===== src/rtl/rr_mux8_arbiter_pkg.sv =====
// Shared types and constants for the 8-way round-robin mux arbiter.
// Holds the state encoding, requester count, select width and a one-hot helper.
package rr_mux8_arbiter_pkg;

    localparam int N_REQ = 8;
    localparam int SEL_W = 3;

    typedef enum logic {
        ST_IDLE  = 1'b0,
        ST_GRANT = 1'b1
    } state_t;

    function automatic logic [N_REQ-1:0] onehot(input logic [SEL_W-1:0] idx);
        logic [N_REQ-1:0] v;
        v      = '0;
        v[idx] = 1'b1;
        return v;
    endfunction

endpackage


===== src/rtl/rr_mux8_arbiter_if.sv =====
// Requester/consumer bundle around the arbiter: requests and source words in, grant/select and muxed word out.
// The arbiter binds the slave side; sources and the consumer sit on the master side.
interface rr_mux8_arbiter_if #(
    parameter int W = 8
);
    import rr_mux8_arbiter_pkg::*;

    logic [N_REQ-1:0]   req;
    logic [N_REQ*W-1:0] data_in;
    logic [N_REQ-1:0]   gnt;
    logic [SEL_W-1:0]   sel;
    logic               busy;
    logic [W-1:0]       dout;
    logic               dout_valid;
    logic               done;

    modport master (
        output req, data_in,
        input  gnt, sel, busy, dout, dout_valid, done
    );

    modport slave (
        input  req, data_in,
        output gnt, sel, busy, dout, dout_valid, done
    );

endinterface


===== src/rtl/mux_8_to_1_str.sv =====
// Single-bit 8:1 mux cell built as a three-level tree of 2:1 stages.
// Purely combinational; s[0] selects at the leaf level.
module mux_8_to_1_str (
    input  logic [7:0] d,
    input  logic [2:0] s,
    output logic       y
);

    logic [3:0] lvl1;
    logic [1:0] lvl2;

    assign lvl1[0] = s[0] ? d[1] : d[0];
    assign lvl1[1] = s[0] ? d[3] : d[2];
    assign lvl1[2] = s[0] ? d[5] : d[4];
    assign lvl1[3] = s[0] ? d[7] : d[6];

    assign lvl2[0] = s[1] ? lvl1[1] : lvl1[0];
    assign lvl2[1] = s[1] ? lvl1[3] : lvl1[2];

    assign y = s[2] ? lvl2[1] : lvl2[0];

endmodule


===== src/rtl/rr_pick8.sv =====
// Combinational round-robin picker: first set request at or after ptr, wrapping modulo 8.
// Zero latency; any=0 means idx is meaningless.
module rr_pick8
    import rr_mux8_arbiter_pkg::*;
(
    input  logic [N_REQ-1:0] req,
    input  logic [SEL_W-1:0] ptr,
    output logic             any,
    output logic [SEL_W-1:0] idx
);

    logic [SEL_W-1:0] cand;

    // Walk from the far end back toward ptr so the closest candidate is written last.
    always_comb begin
        any  = |req;
        idx  = '0;
        cand = '0;
        for (int k = N_REQ - 1; k >= 0; k--) begin
            cand = ptr + SEL_W'(k);
            if (req[cand]) begin
                idx = cand;
            end
        end
    end

endmodule


===== src/rtl/rr_mux8_arbiter.sv =====
// Round-robin arbiter/sequencer for a shared 8:1 data mux with a per-tenure hold limit.
// Grant appears one cycle after a request is seen in IDLE, dout one cycle after each GRANT cycle; no backpressure.
module rr_mux8_arbiter
    import rr_mux8_arbiter_pkg::*;
#(
    parameter int W        = 8,
    parameter int MAX_HOLD = 16
) (
    input  logic clk,
    input  logic rst,
    rr_mux8_arbiter_if.slave bus
);

    localparam logic [7:0] HOLD_LAST = 8'(MAX_HOLD - 1);

    state_t           state_q, state_d;
    logic [N_REQ-1:0] gnt_q, gnt_d;
    logic [SEL_W-1:0] sel_q, sel_d;
    logic             busy_q, busy_d;
    logic [W-1:0]     dout_q, dout_d;
    logic             dout_valid_q, dout_valid_d;
    logic             done_q, done_d;
    logic [SEL_W-1:0] ptr_q, ptr_d;
    logic [7:0]       hold_cnt_q, hold_cnt_d;

    logic             pick_any;
    logic [SEL_W-1:0] pick_idx;
    logic [W-1:0]     mux_out;

    rr_pick8 u_pick (
        .req (bus.req),
        .ptr (ptr_q),
        .any (pick_any),
        .idx (pick_idx)
    );

    // One mux cell per data bit; column b gathers bit b of every source word.
    for (genvar b = 0; b < W; b++) begin : g_bit
        logic [N_REQ-1:0] col;
        for (genvar i = 0; i < N_REQ; i++) begin : g_src
            assign col[i] = bus.data_in[i*W + b];
        end
        mux_8_to_1_str u_mux (
            .d (col),
            .s (sel_q),
            .y (mux_out[b])
        );
    end

    always_comb begin
        state_d      = state_q;
        gnt_d        = gnt_q;
        sel_d        = sel_q;
        busy_d       = busy_q;
        dout_d       = dout_q;
        dout_valid_d = 1'b0;
        done_d       = 1'b0;
        ptr_d        = ptr_q;
        hold_cnt_d   = hold_cnt_q;

        case (state_q)
            ST_IDLE: begin
                if (pick_any) begin
                    state_d    = ST_GRANT;
                    gnt_d      = onehot(pick_idx);
                    sel_d      = pick_idx;
                    busy_d     = 1'b1;
                    hold_cnt_d = '0;
                end
            end
            ST_GRANT: begin
                // The word on the releasing edge is still captured.
                dout_d       = mux_out;
                dout_valid_d = 1'b1;
                hold_cnt_d   = hold_cnt_q + 8'd1;
                if (!bus.req[sel_q] || (hold_cnt_q == HOLD_LAST)) begin
                    state_d = ST_IDLE;
                    gnt_d   = '0;
                    busy_d  = 1'b0;
                    ptr_d   = sel_q + SEL_W'(1);
                    done_d  = 1'b1;
                end
            end
            default: begin
                state_d = ST_IDLE;
                gnt_d   = '0;
                busy_d  = 1'b0;
            end
        endcase
    end

    always_ff @(posedge clk or posedge rst) begin
        if (rst) begin
            state_q      <= ST_IDLE;
            gnt_q        <= '0;
            sel_q        <= '0;
            busy_q       <= 1'b0;
            dout_q       <= '0;
            dout_valid_q <= 1'b0;
            done_q       <= 1'b0;
            ptr_q        <= '0;
            hold_cnt_q   <= '0;
        end else begin
            state_q      <= state_d;
            gnt_q        <= gnt_d;
            sel_q        <= sel_d;
            busy_q       <= busy_d;
            dout_q       <= dout_d;
            dout_valid_q <= dout_valid_d;
            done_q       <= done_d;
            ptr_q        <= ptr_d;
            hold_cnt_q   <= hold_cnt_d;
        end
    end

    assign bus.gnt        = gnt_q;
    assign bus.sel        = sel_q;
    assign bus.busy       = busy_q;
    assign bus.dout       = dout_q;
    assign bus.dout_valid = dout_valid_q;
    assign bus.done       = done_q;

endmodule


===== src/flat_wrapper.sv =====
// flat-port wrapper written by rule: the top's interface ports become plain ports
module rr_mux8_arbiter_flat import rr_mux8_arbiter_pkg::*;
#(
    parameter int W        = 8,
    parameter int MAX_HOLD = 16
)
  (clk, rst, bus_req, bus_data_in, bus_gnt, bus_sel, bus_busy, bus_dout, bus_dout_valid, bus_done);
  rr_mux8_arbiter_if #(.W(W)) bus_i ();
  input  logic clk;
  input  logic rst;
  input wire logic [$bits(bus_i.req)-1:0] bus_req;
  input wire logic [$bits(bus_i.data_in)-1:0] bus_data_in;
  output wire logic [$bits(bus_i.gnt)-1:0] bus_gnt;
  output wire logic [$bits(bus_i.sel)-1:0] bus_sel;
  output wire logic [$bits(bus_i.busy)-1:0] bus_busy;
  output wire logic [$bits(bus_i.dout)-1:0] bus_dout;
  output wire logic [$bits(bus_i.dout_valid)-1:0] bus_dout_valid;
  output wire logic [$bits(bus_i.done)-1:0] bus_done;
  assign bus_i.req = bus_req;
  assign bus_i.data_in = bus_data_in;
  assign bus_gnt = bus_i.gnt;
  assign bus_sel = bus_i.sel;
  assign bus_busy = bus_i.busy;
  assign bus_dout = bus_i.dout;
  assign bus_dout_valid = bus_i.dout_valid;
  assign bus_done = bus_i.done;
  rr_mux8_arbiter #(.W(W), .MAX_HOLD(MAX_HOLD)) u_core (.clk(clk), .rst(rst), .bus(bus_i));
endmodule

===== config.mk =====
export PLATFORM = asap7
export DESIGN_NAME = rr_mux8_arbiter_flat
export DESIGN_NICKNAME = d
export VERILOG_FILES = /design/src/rtl/rr_mux8_arbiter_pkg.sv /design/src/rtl/rr_mux8_arbiter_if.sv /design/src/rtl/mux_8_to_1_str.sv /design/src/rtl/rr_pick8.sv /design/src/rtl/rr_mux8_arbiter.sv /design/src/flat_wrapper.sv
export SDC_FILE = /design/constraint.sdc
export NUM_CORES = 1
export LEC_CHECK = 0
export BUFFER_PORTS_ARGS = -buffer_cell BUFx2_ASAP7_75t_R
export CAP_MARGIN = 5
export CORE_ASPECT_RATIO = 1.25
export CORE_MARGIN = 1.5
export CORE_UTILIZATION = 24
export CORNER = TC
export CTS_CLUSTER_SIZE = 12
export DETAILED_ROUTE_END_ITERATION = 10
export PLACE_DENSITY = 0.54
export SLEW_MARGIN = 40
export SYNTH_ARGS = -nofsm -noshare
export SYNTH_HDL_FRONTEND = slang
export SYNTH_SLANG_ARGS = --single-unit

===== constraint.sdc =====
# times in ps, capacitances in fF
create_clock -name clk -period 420 [get_ports clk]
set_input_delay 21 -clock clk [delete_from_list [all_inputs] [get_ports clk]]
set_output_delay 21 -clock clk [all_outputs]
set_load 5 [all_outputs]

=== Word-level counts from Yosys, hierarchy flattened ===
Index checks and enable logic that the tools add are counted.

* Output and inout port bits: 22
* Bits in registers: 34
* Logic and storage cells: 138

* Eq/ne operators: 3
* Bitwise logic cells: 1
* Add/sub/neg operators: 9
* Mux-type cells: 98
* $lt $le $gt $ge: 11
* Reduce and logical (&&, ||, !) cells: 7

{| class="wikitable"
|+ Operator list
! operator !! number
|-
| $mux 1 || 73
|-
| $lt 3x4->1 const B || 10
|-
| $pmux 8 s2 || 2
|-
| $bmux 1 s3 || 9
|-
| $mux 3 || 8
|-
| $mux 8 || 3
|-
| $add 3x3->3 const B || 4
|-
| $add 8x1->8 const B || 1
|-
| $eq 8x4->1 const B || 1
|-
| $reduce_or 8->1 || 1
|-
| $add 3x1->3 const B || 2
|-
| $add 3x2->3 const B || 2
|-
| $reduce_and 2->1 || 3
|-
| $pmux 1 s2 || 2
|-
| $demux 1 s3 || 1
|-
| $ge 3x1->1 const B || 1
|-
| $ne 2x1->1 const B || 1
|-
| $ne 2x2->1 const B || 1
|-
| $logic_and 1x1->1 || 1
|-
| $logic_not 1->1 || 1
|-
| $logic_or 1x1->1 || 1
|-
| $not 1->1 || 1
|}

=== Longest topological paths before layout ===
Gate-level depths: netlist of the first run.

* Depth after elaboration: 17
* Mapped depth: 9

=== Hierarchy ===
A second synthesis of the first run with hierarchy kept.

* Cells, all modules: 448
* Area, all modules: 51.482 um^2

{| class="wikitable"
|+ Modules (own cells, without submodules)
! module !! instances !! sequential area each (um^2) !! cells an instance !! area each (um^2)
|-
| rr_mux8_arbiter || 1 || 12.889 || 187 || 25.719
|-
| rr_pick8 || 1 || 0.000 || 117 || 13.399
|-
| mux_8_to_1_str || 8 || 0.000 || 18 || 1.545
|}

=== Worst setup path before layout of the first run ===
Ideal clock, no wire load.

* Path type: register -> register
* Start: reg u_core.ptr_q[0]
* End: reg u_core.gnt_q[0], in the netlist u_core.bus.gnt[0]
* Stages on the path, launching flop included: 9
* Data required time: 411.3 ps
* Buffers on the path: 1
* Arrival: 351.4 ps
* Setup time: 8.7 ps
* Period minus slack after synthesis: 360.1 ps
* Path slack: 59.9 ps
* Path through: DFFASRHQNx1 BUFx2 OA211x2 OR3x1 AO21x1 OA211x2 AO21x1 OR3x1 AO32x1

* Cells in the longest elaborated chain, start to end: 17
* Elaborated cells between the ends (all ways): 38
* Classes of those cells: add/sub (7); order compare (2); mux (28); reduce/logical (1)

{| class="wikitable"
|+ RTL lines
! element !! RTL line !! text
|-
| start: declaration || rr_mux8_arbiter.sv:23 || <nowiki>logic [SEL_W-1:0] ptr_q, ptr_d;</nowiki>
|-
| start signal: assignment || rr_mux8_arbiter.sv:111 || <nowiki>ptr_q <= ptr_d;</nowiki>
|-
| $add 3x3->3 || rr_pick8.sv:20 || <nowiki>cand = ptr + SEL_W'(k);</nowiki>
|-
| $bmux 1 s3 || rr_pick8.sv:21 || <nowiki>if (req[cand]) begin</nowiki>
|-
| $mux 1 (not written as such) || rr_pick8.sv:21 ||
|-
| $mux 3 (7 in a row) || rr_pick8.sv:21 ||
|-
| $mux 3 (*) || rr_pick8.sv:21 ||
|-
| $lt 3x4->1 (not written as such) or $ge 3x1->1 (tied branches) || rr_mux8_arbiter_pkg.sv:16 || <nowiki>v[idx] = 1'b1;</nowiki>
|-
| $logic_and 1x1->1 (not written as such) || rr_mux8_arbiter_pkg.sv:16 ||
|-
| $mux 1 (not written as such) || rr_mux8_arbiter_pkg.sv:16 ||
|-
| $demux 1 s3 (*) || rr_mux8_arbiter_pkg.sv:16 ||
|-
| $mux 8 (*) || rr_mux8_arbiter.sv:63 || <nowiki>if (pick_any) begin</nowiki>
|-
| $pmux 8 s2 (*) || rr_mux8_arbiter.sv:61 || <nowiki>case (state_q)</nowiki>
|-
| end signal: assignment || rr_mux8_arbiter.sv:105 || <nowiki>gnt_q <= gnt_d;</nowiki>
|-
| end: declaration || rr_mux8_arbiter.sv:17 || <nowiki>logic [N_REQ-1:0] gnt_q, gnt_d;</nowiki>
|}

Every way passes the cells marked *; elsewhere a longest branch is shown, timed or not. The select of a mux whose other input is x is not followed.
A chain may end at the register's enable or synchronous reset.

=== Worst setup path in the final report of the first run ===
* Start: reg u_core.ptr_q[0]
* End: reg u_core.gnt_q[4], in the netlist u_core.bus.gnt[4]

The elaborated chain is that of the path after synthesis.

==> results.md, run 1 <==
- Final setup viols: 0
- Clock sink total: 34
- CTS Buf Count: 5
- Remaining global-route overflow: 0
- Commonest cells after routing, fill and taps aside: BUFx2 (96), INVx1 (76), NAND2x1 (54), OA211x2 (54), OR3x1 (35)
- Remaining antenna violation count: 0
- Post-synthesis adder-cell area fraction: 0%
- All-Layer GR Usage: 4.99%
- Synth warn: 1
- Fmax achieved: 2580 MHz
- PnR worst setup slack: 32.3 ps
- Critical path required time: 458 ps
- Via count: 3924
- Period utilization: 92.3%
- Setup TNS: 0 ps
- Clock-pin slew on the worst setup and hold paths: 23 ps
- Diodes inserted: 0
- CTS Hold Bufs: 0
- Syn-to-layout area delta: 25.4%
- Worst Max-Slew Pin Slew: 135 ps
- H-tree levels: 2
- Die W: 15.3 um
- Main combinational cell family by area after synthesis: compound AO/OA/AOI/OAI gates
- Final Hold Fails: 0
- Worst setup EP type: flop
- XOR/XNOR share of the synthesized area: 3.16%
- Die ar.: 282 sq um
- Total power: 1.03 mW
- Skew final: 3.56 ps
- Post-synthesis simple-gate area fraction: 26.5%
- Post-Syn Instances: 401
- Vias in the first global route: 3739
- Final instance area: 57.2 sq um
- Cell accounting for the most synthesized area: DFFASRHQNx1
- Starting DRT DRC Count: 134
- Drc violations: 0
- Routed length on M2: 424 um
- RePlAce Congestion: 0.547
- Setup CP Type: flop to flop
- Routed len/inst: 1.87 um
- Worst Path Max Fanout: 14
- Core box area: 186 sq um
- Post-CTS Setup Bufs: 0
- Min cycle time layout: 388 ps
- Syn_area_per_cell: 0.114 sq um
- Pins over their slew limit: 0
- TritonCTS clock tree: done
- Post-synthesis cell area: 45.6 sq um
- M3 routed WL: 576 um
- Unrepaired setup endpoints after global routing: no
- Dominant cells by area after synthesis: DFFASRHQNx1 (28%), OA211x2 (14%), NAND2x1 (10%)
- Share of layout cells above drive strength 1: 38.4%
- Quantity of gates resized following cts: 0
- Setup slack after placement: 37.4 ps
- Largest net degree at the start of global routing: 68
- Placed Area: 56.2 sq um
- Layout Nets: 594
- I/O pin cnt: 96
- Via/cell ratio: 6.20
- Post-synthesis sequential area ratio: 28.3%
- Top FF cell, synth: DFFASRHQNx1
- Commonest non-fill, non-tap cell in the layout: BUFx2
- Hold Crit Class: input pin to asynchronous set/reset pin
- P_leak: 38.2 nW
- Root buf cell: BUFx4
- Slew margin rel.: 57.8%
- Detailed Place HPWL: 968 um
- Seq cells post-synth: 34
- Unique masters post-synth: 32
- WL final: 1180 um
- First-pass GRT wire length: 1850 um
- Max IR drop VDD: 4.01 mV
- Clock Tree Buf Depth: 2
- Die height: 18.4 um
- Compound-Gate Fraction of Synth Area: 30.4%
- Post-synth top area share: 28.3%
- IO Port Bufs: 95
- Max-Cap Viols: 0
- Pwr dens: 18100 nW/um^2
- Fillers: 932
- Startpoint types: flop
- Row count: 56
- Clock Latency Late Sink: 55 ps
- Router iterations before antenna repair: 4
- Post-synth ARST share: 100%
- Worst EP arrival: 425 ps
- Worst Hold Margin: 2.72 ps
- M4 WL: 127 um
- Initial core utilization: 24.5%
- Outcome: finished, final reports clean
sequential cells by signal, summed over array words and instances (netlist names), 3 cells and up:
| name | count |
|---|---|
| u_core.bus.dout | 8 |
| u_core.bus.sel | 3 |
| u_core.ptr_q | 3 |
| u_core.hold_cnt_q | 8 |
| u_core.bus.gnt | 8 |
critical path: stages, from the launching register on:
cell         delay (ps)
DFFASRHQNx1          68
BUFx3                36
NAND2x1              25
XNOR2x2              40
OR3x1                39
AND2x2               26
AO221x1              38
NAND3x1              25
AO22x1               38
AO32x1               32
where the power goes:
part	total (mW)	internal [mW]	switching [mW]
clock network	0.0745	0.0417	0.0329
registers	0.165	0.137	0.0279
logic	0.794	0.369	0.424
Yosys cell counts (2+ instances only):
| cell | n |
|---|---|
| OA211x2 | 54 |
| OR2x2 | 4 |
| INVx2 | 2 |
| AO32x1 | 9 |
| BUFx3 | 2 |
| XNOR2x2 | 7 |
| NOR2x1 | 10 |
| AND4x1 | 4 |
| OR3x1 | 35 |
| AO211x2 | 2 |
| INVx1 | 76 |
| XOR2x2 | 2 |
| NOR3x1 | 4 |
| BUFx2 | 21 |
| NAND2x1 | 54 |
| OR4x1 | 2 |
| AOI21x1 | 10 |
| AO21x1 | 27 |
| AND3x1 | 6 |
| OA21x2 | 8 |
| OAI21x1 | 6 |
| AND2x2 | 9 |
| DFFASRHQNx1 | 34 |
| AO221x1 | 5 |
area by class of cell:
| cell class | count | area, sq um | share of cell area, % |
|---|---|---|---|
| well taps | 112 | 3.27 | 5.71 |
| multi-input cells | 264 | 27.4 | 47.9 |
| inverters | 78 | 3.44 | 6.02 |
| repair buffers | 103 | 7.74 | 13.5 |
| flip-flops and latches | 34 | 12.9 | 22.5 |
| clock buffers | 8 | 0.962 | 1.68 |
| tie cells | 34 | 1.49 | 2.60 |
path summary, 6_finish.rpt:
check	from	slack, ps	cells after the start	to
worst min-delay path	rst	3	3	u_core.bus.dout[4]$_DFFE_PP0P_
worst max-delay path	u_core.ptr_q[0]$_DFFE_PP0P_	32	9	u_core.bus.gnt[4]$_DFFE_PP0P_
min in group clk	bus_req[7]	32	4	u_core.hold_cnt_q[1]$_DFFE_PP0P_
worst min register to register	u_core.bus.busy$_DFFE_PP0P_	58	1	u_core.bus.busy$_DFFE_PP0P_
max in group asynchronous	rst	392	3	u_core.hold_cnt_q[0]$_DFFE_PP0P_
worst max register to register	u_core.ptr_q[0]$_DFFE_PP0P_	32	9	u_core.bus.gnt[4]$_DFFE_PP0P_
logic make-up (layout without fill, tap and decap cells):
family,Yosys count,count (layout)
flops,34,34
compound gates,123,123
simple gates,132,132
xor+xnor,9,9
buf+inv,102,189
other cells,1,34
through the flow:
stage | cells | utilization [%]
finish | 633 | 30.7
global route | 633 | 30.7
CTS | 633 | 30.7
detailed placement | 625 | 30.2
global placement | 625 | 30.2
floorplan | 434 | -
layer usage:
metal / vias up / share of wire [%] / GRT usage [%]
M1: 1577 / - / -
M2: 2078 / 36 / 10.2
M3: 216 / 49 / 10.1
M4: 53 / 11 / 2.54
M5: 0 / 4.4 / 1.54
M6: 0 / 0 / 0
M7: - / 0 / 0
Power figures use the tool's default switching activity.
==> run 2, diff against run 1 <==
- SYNTH_HIERARCHICAL: default -> 1
- SYNTH_MINIMUM_KEEP_SIZE: default -> 0
==> run 2 against run 1 <==
The flow now finishes with violations (setup timing). Area after synthesis is 13% higher. Sequential power barely moved. Combinational power up 36%. Global-route usage barely moved. Sequential share of layout area is 3.4 points lower. Fmax down 8.9%. Sequential cell count did not move. First-iteration DRC count is 6.0% higher. Synthesized cell count grew 12%. Clock power up 1%. Largest cell class unchanged.
==> results.md, run 2 <==
- Fmax achieved: 2350 MHz (was 2580 MHz)
- Outcome: complete, but fails checks (was finished, final reports clean)
- Max IR drop VDD: 3.52 mV (was 4.01 mV)
- Clock sink total: 34 (unchanged)
- Initial core utilization: 24.3% (was 24.5%)
- Row count: 60 (was 56)
- Router iterations before antenna repair: 4 (unchanged)
- Worst EP arrival: 465 ps (was 425 ps)
- Startpoint types: flop (unchanged)
- Die height: 19.4 um (was 18.4 um)
- P_leak: 49.1 nW (was 38.2 nW)
- Syn-to-layout area delta: 30.7% (was 25.4%)
- Clock Tree Buf Depth: 2 (unchanged)
- Dominant cells by area after synthesis: DFFASRHQNx1 (25%), OA211x2 (12%), NAND2x1 (8.2%) (was DFFASRHQNx1 (28%), OA211x2 (14%), NAND2x1 (10%))
- Max-Cap Viols: 0 (unchanged)
- I/O pin cnt: 96 (unchanged)
- Layout Nets: 686 (was 594)
- Drc violations: 0 (unchanged)
- Post-synthesis sequential area ratio: 25.0% (was 28.3%)
- IO Port Bufs: 95 (unchanged)
- H-tree levels: 2 (unchanged)
- Final Hold Fails: 0 (unchanged)
- Via/cell ratio: 6.08 (was 6.20)
- PnR worst setup slack: -5.36 ps (was 32.3 ps)
- Post-route insts no fill: 733 (was 633)
- Skew final: 3.97 ps (was 3.56 ps)
- Post-synth top area share: 25.0% (was 28.3%)
- Syn_area_per_cell: 0.115 sq um (was 0.114 sq um)
- Detailed Place HPWL: 1050 um (was 968 um)
- Starting DRT DRC Count: 142 (was 134)
- Via count: 4455 (was 3924)
- Commonest cells after routing, fill and taps aside: BUFx2 (97), INVx1 (87), OA211x2 (53), NAND2x1 (46), BUFx3 (39) (was BUFx2 (96), INVx1 (76), NAND2x1 (54), OA211x2 (54), OR3x1 (35))
- Largest net degree at the start of global routing: 36 (was 68)
- Diodes inserted: 0 (unchanged)
- Clock-pin slew on the worst setup and hold paths: 23 ps (about the same)
- Hold Crit Class: input pin to asynchronous set/reset pin (unchanged)
- WL final: 1310 um (was 1180 um)
- CTS Buf Count: 5 (unchanged)
- TritonCTS clock tree: done (unchanged)
- Routed len/inst: 1.79 um (was 1.87 um)
- RePlAce Congestion: 0.560 (was 0.547)
- Share of layout cells above drive strength 1: 46.5% (was 38.4%)
- Root buf cell: BUFx4 (unchanged)
- Remaining antenna violation count: 0 (unchanged)
- Top FF cell, synth: DFFASRHQNx1 (unchanged)
- Clock Latency Late Sink: 56 ps (was 55 ps)
- Setup TNS: -20.0 ps (was 0 ps)
- First-pass GRT wire length: 2070 um (was 1850 um)
- Worst setup EP type: flop (unchanged)
- Vias in the first global route: 4423 (was 3739)
- Dpl cells: 718 (was 625)
- Setup CP Type: flop to flop (unchanged)
- Cell accounting for the most synthesized area: DFFASRHQNx1 (unchanged)
- Post-synth ARST share: 100% (unchanged)
- Critical path required time: 460 ps (was 458 ps)
- Core box area: 212 sq um (was 186 sq um)
- Post-Syn Instances: 448 (was 401)
- Total power: 1.32 mW (was 1.03 mW)
- Period utilization: 101% (was 92.3%)
- Unique masters post-synth: 43 (was 32)
- Seq cells post-synth: 34 (unchanged)
- Final setup viols: 5 (was 0)
- Failing checks: setup timing
- Post-synthesis cell area: 51.5 sq um (was 45.6 sq um)
- Worst Path Max Fanout: 8 (was 14)
- Most frequent cell after synthesis: INVx1 (unchanged)
- Pins over their slew limit: 0 (unchanged)
- Synth warn: 42 (was 1)
- Slew margin rel.: 48.7% (was 57.8%)
- All-Layer GR Usage: 5.03% (was 4.99%)
- Synth cell count leaders: INVx1 (92), OA211x2 (53), NAND2x1 (48) (was INVx1 (76), NAND2x1 (54), OA211x2 (54))
- Commonest non-fill, non-tap cell in the layout: BUFx2 (unchanged)
- Die ar.: 312 sq um (was 282 sq um)
- Worst Max-Slew Pin Slew: 164 ps (was 135 ps)
- Remaining global-route overflow: 0 (unchanged)
- Die W: 16.1 um (was 15.3 um)
- Min cycle time layout: 425 ps (was 388 ps)
- Pwr dens: 19600 nW/um^2 (was 18100 nW/um^2)
- Unrepaired setup endpoints after global routing: yes (was no)
==> run 2: cell count changes after synthesis, moves of 3 or more <==
| cell | delta |
|---|---|
| NAND2x1 | -6 |
| BUFx2 | -16 |
| OR3x1 | -3 |
| AO221x1 | -3 |
| BUFx6f | +9 |
| AND3x1 | +6 |
| AO32x1 | -4 |
| AO22x1 | +4 |
| AND2x2 | +17 |
| NAND2x2 | +8 |
| AOI211x1 | +5 |
| INVx1 | +16 |
==> run 2: worst max-delay path: stages, from the launching register on <==
cell	delay [ps]
DFFASRHQNx1	67
INVx2	15
BUFx6f	24
NAND2x2	10
OA211x2	41
OR4x1	37
OA211x2	36
OR3x1	28
AO221x1	32
NAND3x1	22
AND3x4	33
AND3x1	25
OA21x2	21
AO21x1	16
==> run 2: worst paths after layout <==
check                                             from                          endpoint  slack, ps  cells after the start
setup / recovery           u_core/ptr_q[1]$_DFFE_PP0P_     u_core/bus.gnt[5]$_DFFE_PP0P_         -5                     13
hold / removal                                     rst  u_core/hold_cnt_q[4]$_DFFE_PP0P_          8                      3
setup reg to reg           u_core/ptr_q[1]$_DFFE_PP0P_     u_core/bus.gnt[5]$_DFFE_PP0P_         -5                     13
hold reg to reg            u_core/bus.busy$_DFFE_PP0P_       u_core/bus.busy$_DFFE_PP0P_         70                      2
max in group asynchronous                          rst  u_core/hold_cnt_q[5]$_DFFE_PP0P_        336                      4
min in group clk                       bus_data_in[38]    u_core/bus.dout[6]$_DFFE_PP0P_         36                      6
==> run 2: routing by layer <==
metal	wire (um)	GRT usage, %	part of all wire [%]
M2	462	9.77	35
M6	0	0	0
M3	683	11.1	52
M4	98	1.50	7.5
M5	65	1.93	5.0
M7	0	0	0
==> run 2: timing repair <==
action                     in CTS  in global routing
hold buffers                    1                  0
setup endpoints to repair       9                 11
gates resized for setup         7                  8
setup buffers                   4                  1
hold endpoints to repair       26                  0
pin swaps                      15                 13
cloned                          1                  0
==> run 2: through the flow <==
stage	utilization, %	hold slack (ps)	instance area (sq um)	worst slack [ps]
CTS	31.6	8.36	66.8	-7.77
finish	31.8	8.49	67.3	-5.36
floorplan	-	56.0	53.1	-0.643
global route	31.8	10.1	67.3	-15.2
detailed placement	30.8	55.0	65.2	-11.8
global placement	30.8	71.6	65.2	-7.14
==> run 2: logic make-up (layout without fill, tap and decap cells) <==
kind of cell | after synthesis | after routing | share of synthesized area [%]
xor+xnor | 10 | 10 | 3.17
buf+inv | 116 | 248 | 12.7
flops | 34 | 34 | 25.0
simple gates | 154 | 154 | 28.4
other cells | 1 | 34 | 0.0850
compound gates | 133 | 133 | 30.6
==> run 2: where the power goes <==
group	total (mW)	switching [mW]	leakage, nW	internal, mW
sequential	0.168	0.0283	5.55	0.140
combinational	1.08	0.554	42.3	0.523
clock	0.0755	0.0350	1.24	0.0405
==> run 2: final cells by class <==
type	instances	area, sq um
inverter	97	4.45
tie	34	1.49
multi-input combinational	297	32.5
sequential	34	12.9
timing repair buffer	143	11.5
fill	1046	144
clock buffer	7	0.889
clock inverter	1	0.0875
tap	120	3.50
==> run 3, diff against run 2 <==
- RECOVER_POWER: default -> 100
- SYNTH_HIERARCHICAL: 1 -> default
- SYNTH_MINIMUM_KEEP_SIZE: 0 -> default
==> run 3 against run 2 <==
The flow now finishes without violations. Die area shrank 9.5%. Fmax grew 7.0%. Largest power group unchanged. Critical path depth shrank 4. Clock-buffer cell count grew 1. Global-route usage is essentially flat. Clock power shrank 1%. Routed wire length shrank 9.8%. Cell area shrank 15%. Total power shrank 22%. Combinational power shrank 27%.
==> results.md, run 3 (synthesis results as in run 1) <==
- Starting DRT DRC Count: 130 (was 142)
- Layout Nets: 594 (was 686)
- Via/cell ratio: 6.20 (was 6.08)
- Commonest non-fill, non-tap cell in the layout: BUFx2 (unchanged)
- Row count: 56 (was 60)
- R2R Setup Slk: 22 ps (was -5 ps)
- Final instance area: 57.1 sq um (was 67.3 sq um)
- Critical path buffer and inverter count: 1 (was 2)
- Period utilization: 94.7% (was 101%)
- Final Hold Fails: 0 (unchanged)
- Worst Path Max Fanout: 14 (was 8)
- Routed len/inst: 1.87 um (was 1.79 um)
- Pwr dens: 18100 nW/um^2 (was 19600 nW/um^2)
- Crit-path leading delay family: simple AND/OR/NAND/NOR gates (unchanged)
- Startpoint types: flop (unchanged)
- R2r worst-path depth: 9 (was 13)
- Comb pwr share: 76.8% (was 81.5%)
- Quantity of gates resized following cts: 0 (was 7)
- Placed Area: 56.2 sq um (was 65.2 sq um)
- Total power: 1.03 mW (was 1.32 mW)
- Max incr delay on CP: 67 ps (about the same)
- Initial core utilization: 24.5% (was 24.3%)
- Detailed Place HPWL: 968 um (was 1050 um)
- Remaining global-route overflow: 0 (unchanged)
- H-tree levels: 2 (unchanged)
- Worst Max-Slew Pin Slew: 152 ps (was 164 ps)
- Switch Pwr: 0.485 mW (was 0.617 mW)
- M4 WL: 124 um (was 98 um)
- Setup slack after placement: 37.4 ps (was -11.8 ps)
- Worst EP arrival: 435 ps (was 465 ps)
- Worst Hold Margin: 15.7 ps (was 8.49 ps)
- Commonest cells after routing, fill and taps aside: BUFx2 (100), INVx1 (76), NAND2x1 (54), OA211x2 (54), OR3x1 (36) (was BUFx2 (97), INVx1 (87), OA211x2 (53), NAND2x1 (46), BUFx3 (39))
- First-pass GRT wire length: 1850 um (was 2070 um)
- Max IR drop VDD: 4.01 mV (was 3.52 mV)
- Switch share: 47.0% (was 46.7%)
- Syn-to-layout area delta: 25.2% (was 30.7%)
- Die W: 15.3 um (was 16.1 um)
- PnR worst setup slack: 22.3 ps (was -5.36 ps)
- Routed length on M2: 428 um (was 462 um)
- Post-route insts no fill: 633 (was 733)
- Reg-to-Reg Start: u_core.ptr_q[0]$_DFFE_PP0P_ (was u_core/ptr_q[1]$_DFFE_PP0P_)
- Flop pwr share: 16.0% (was 12.7%)
- Pins over their slew limit: 0 (unchanged)
- Largest net degree at the start of global routing: 68 (was 36)
- Post-CTS Setup Bufs: 0 (was 4)
- Unrepaired setup endpoints after global routing: no (was yes)
- TritonCTS clock tree: done (unchanged)
- Slowest CP cell: DFFASRHQNx1 (unchanged)
- M3 routed WL: 574 um (was 683 um)
- Final core occ: 30.7% (was 31.8%)
- Remaining antenna violation count: 0 (unchanged)
- I/O pin cnt: 96 (unchanged)
- Power Internal: 0.546 mW (was 0.703 mW)
- Router iterations before antenna repair: 4 (unchanged)
- CTS Hold Bufs: 0 (was 1)
- Clock Latency Late Sink: 55 ps (was 56 ps)
- Drc violations: 0 (unchanged)
- WL final: 1180 um (was 1310 um)
- Fmax achieved: 2510 MHz (was 2350 MHz)
- Cells along the critical path: BUFx2 -> NAND2x1 -> XNOR2x2 -> OR3x1 -> AND2x2 -> AO221x1 -> NAND3x1 -> AO22x1 -> AO32x1 (was INVx2 -> BUFx6f -> NAND2x2 -> OA211x2 -> OR4x1 -> OA211x2 -> OR3x1 -> AO221x1 -> NAND3x1 -> AND3x4 -> AND3x1 -> OA21x2 -> AO21x1)
- Die ar.: 282 sq um (was 312 sq um)
- Via count: 3923 (was 4455)
- Dpl cells: 625 (was 718)
- Diodes inserted: 0 (unchanged)
- Min cycle time layout: 398 ps (was 425 ps)
- CTS Buf Count: 5 (unchanged)
- Final setup viols: 0 (was 5)
- Clock-pin slew on the worst setup and hold paths: 22 ps (was 23 ps)
- All-Layer GR Usage: 4.99% (was 5.03%)
- Hold Crit Class: input pin to asynchronous set/reset pin (unchanged)
- Clock Tree Buf Depth: 2 (unchanged)
- Vias in the first global route: 3739 (was 4423)
- Root buf cell: BUFx4 (unchanged)
- Max-Cap Viols: 0 (unchanged)
- IO Port Bufs: 95 (unchanged)
- Slew margin rel.: 52.4% (was 48.7%)
- Die height: 18.4 um (was 19.4 um)
- Critical path required time: 457 ps (was 460 ps)
- Clock Power Share: 7.2% (was 5.7%)
- Clock sink total: 34 (unchanged)
- Setup TNS: 0 ps (was -20.0 ps)
- Share of layout cells above drive strength 1: 38.2% (was 46.5%)
- Worst setup EP type: flop (unchanged)
- FF-to-FF End: u_core.bus.gnt[6]$_DFFE_PP0P_ (was u_core/bus.gnt[5]$_DFFE_PP0P_)
- P_leak: 38.0 nW (was 49.1 nW)
- Outcome: finished, final reports clean (was complete, but fails checks)
- Skew final: 3.51 ps (was 3.97 ps)
- Setup CP Type: flop to flop (unchanged)
- Core box area: 186 sq um (was 212 sq um)
- RePlAce Congestion: 0.547 (was 0.560)
## run 3: cell types whose count changed in the layout (fill, tap and decap cells not counted), sizes merged, moves of 3 or more
cell    delta
BUF       -39
INV       -20
AND2      -17
AND3       -6
AOI211     -5
AO22       -4
AO32       +4
AO21       -3
OR3        +3
## run 3: tightest hold or removal path, stage by stage
cell,delay (ps)
BUFx2,15
INVx1,6
BUFx2,65
## run 3: routing by layer
| metal | share of wire (%) | vias to the layer above | GRT usage (%) |
|---|---|---|---|
| M1 | - | 1577 | - |
| M4 | 10 | 53 | 2.54 |
| M2 | 36 | 2082 | 10.2 |
| M7 | 0 | - | 0 |
| M6 | 0 | 0 | 0 |
| M3 | 49 | 211 | 10.1 |
| M5 | 4.4 | 0 | 1.54 |
## run 3: how the worst max path moves through the flow
stage	start	endpoint	slack [ps]	depth (start not counted)
3_3_place_gp	u_core.ptr_q[0]$_DFFE_PP0P_	u_core.bus.gnt[7]$_DFFE_PP0P_	45	9
6_report	u_core.ptr_q[0]$_DFFE_PP0P_	u_core.bus.gnt[6]$_DFFE_PP0P_	22	9
2_1_floorplan	u_core.ptr_q[0]$_DFFE_PP0P_	u_core.bus.gnt[0]$_DFFE_PP0P_	60	8
3_5_place_dp	u_core.ptr_q[0]$_DFFE_PP0P_	u_core.bus.gnt[6]$_DFFE_PP0P_	37	9
5_1_grt	u_core.ptr_q[0]$_DFFE_PP0P_	u_core.bus.gnt[4]$_DFFE_PP0P_	12	9
4_1_cts	u_core.ptr_q[0]$_DFFE_PP0P_	u_core.bus.gnt[6]$_DFFE_PP0P_	36	9
## run 3: layout make-up
type,count,area (sq um)
inverter,78,3.44
tie,34,1.49
timing repair buffer,103,7.68
multi-input combinational,264,27.4
tap,112,3.27
sequential,34,12.9
fill,937,129
clock buffer,8,0.962
## run 3: power groups by stage
| stage | clock network [mW] | logic [mW] | registers, mW |
|---|---|---|---|
| CTS | 0.0753 | 0.797 | 0.165 |
| floorplan | 0 | 0.706 | 0.159 |
| finish | 0.0746 | 0.792 | 0.165 |
| global route | 0.0781 | 0.833 | 0.167 |
| detailed placement | 0 | 0.796 | 0.168 |
| global placement | 0 | 0.791 | 0.167 |
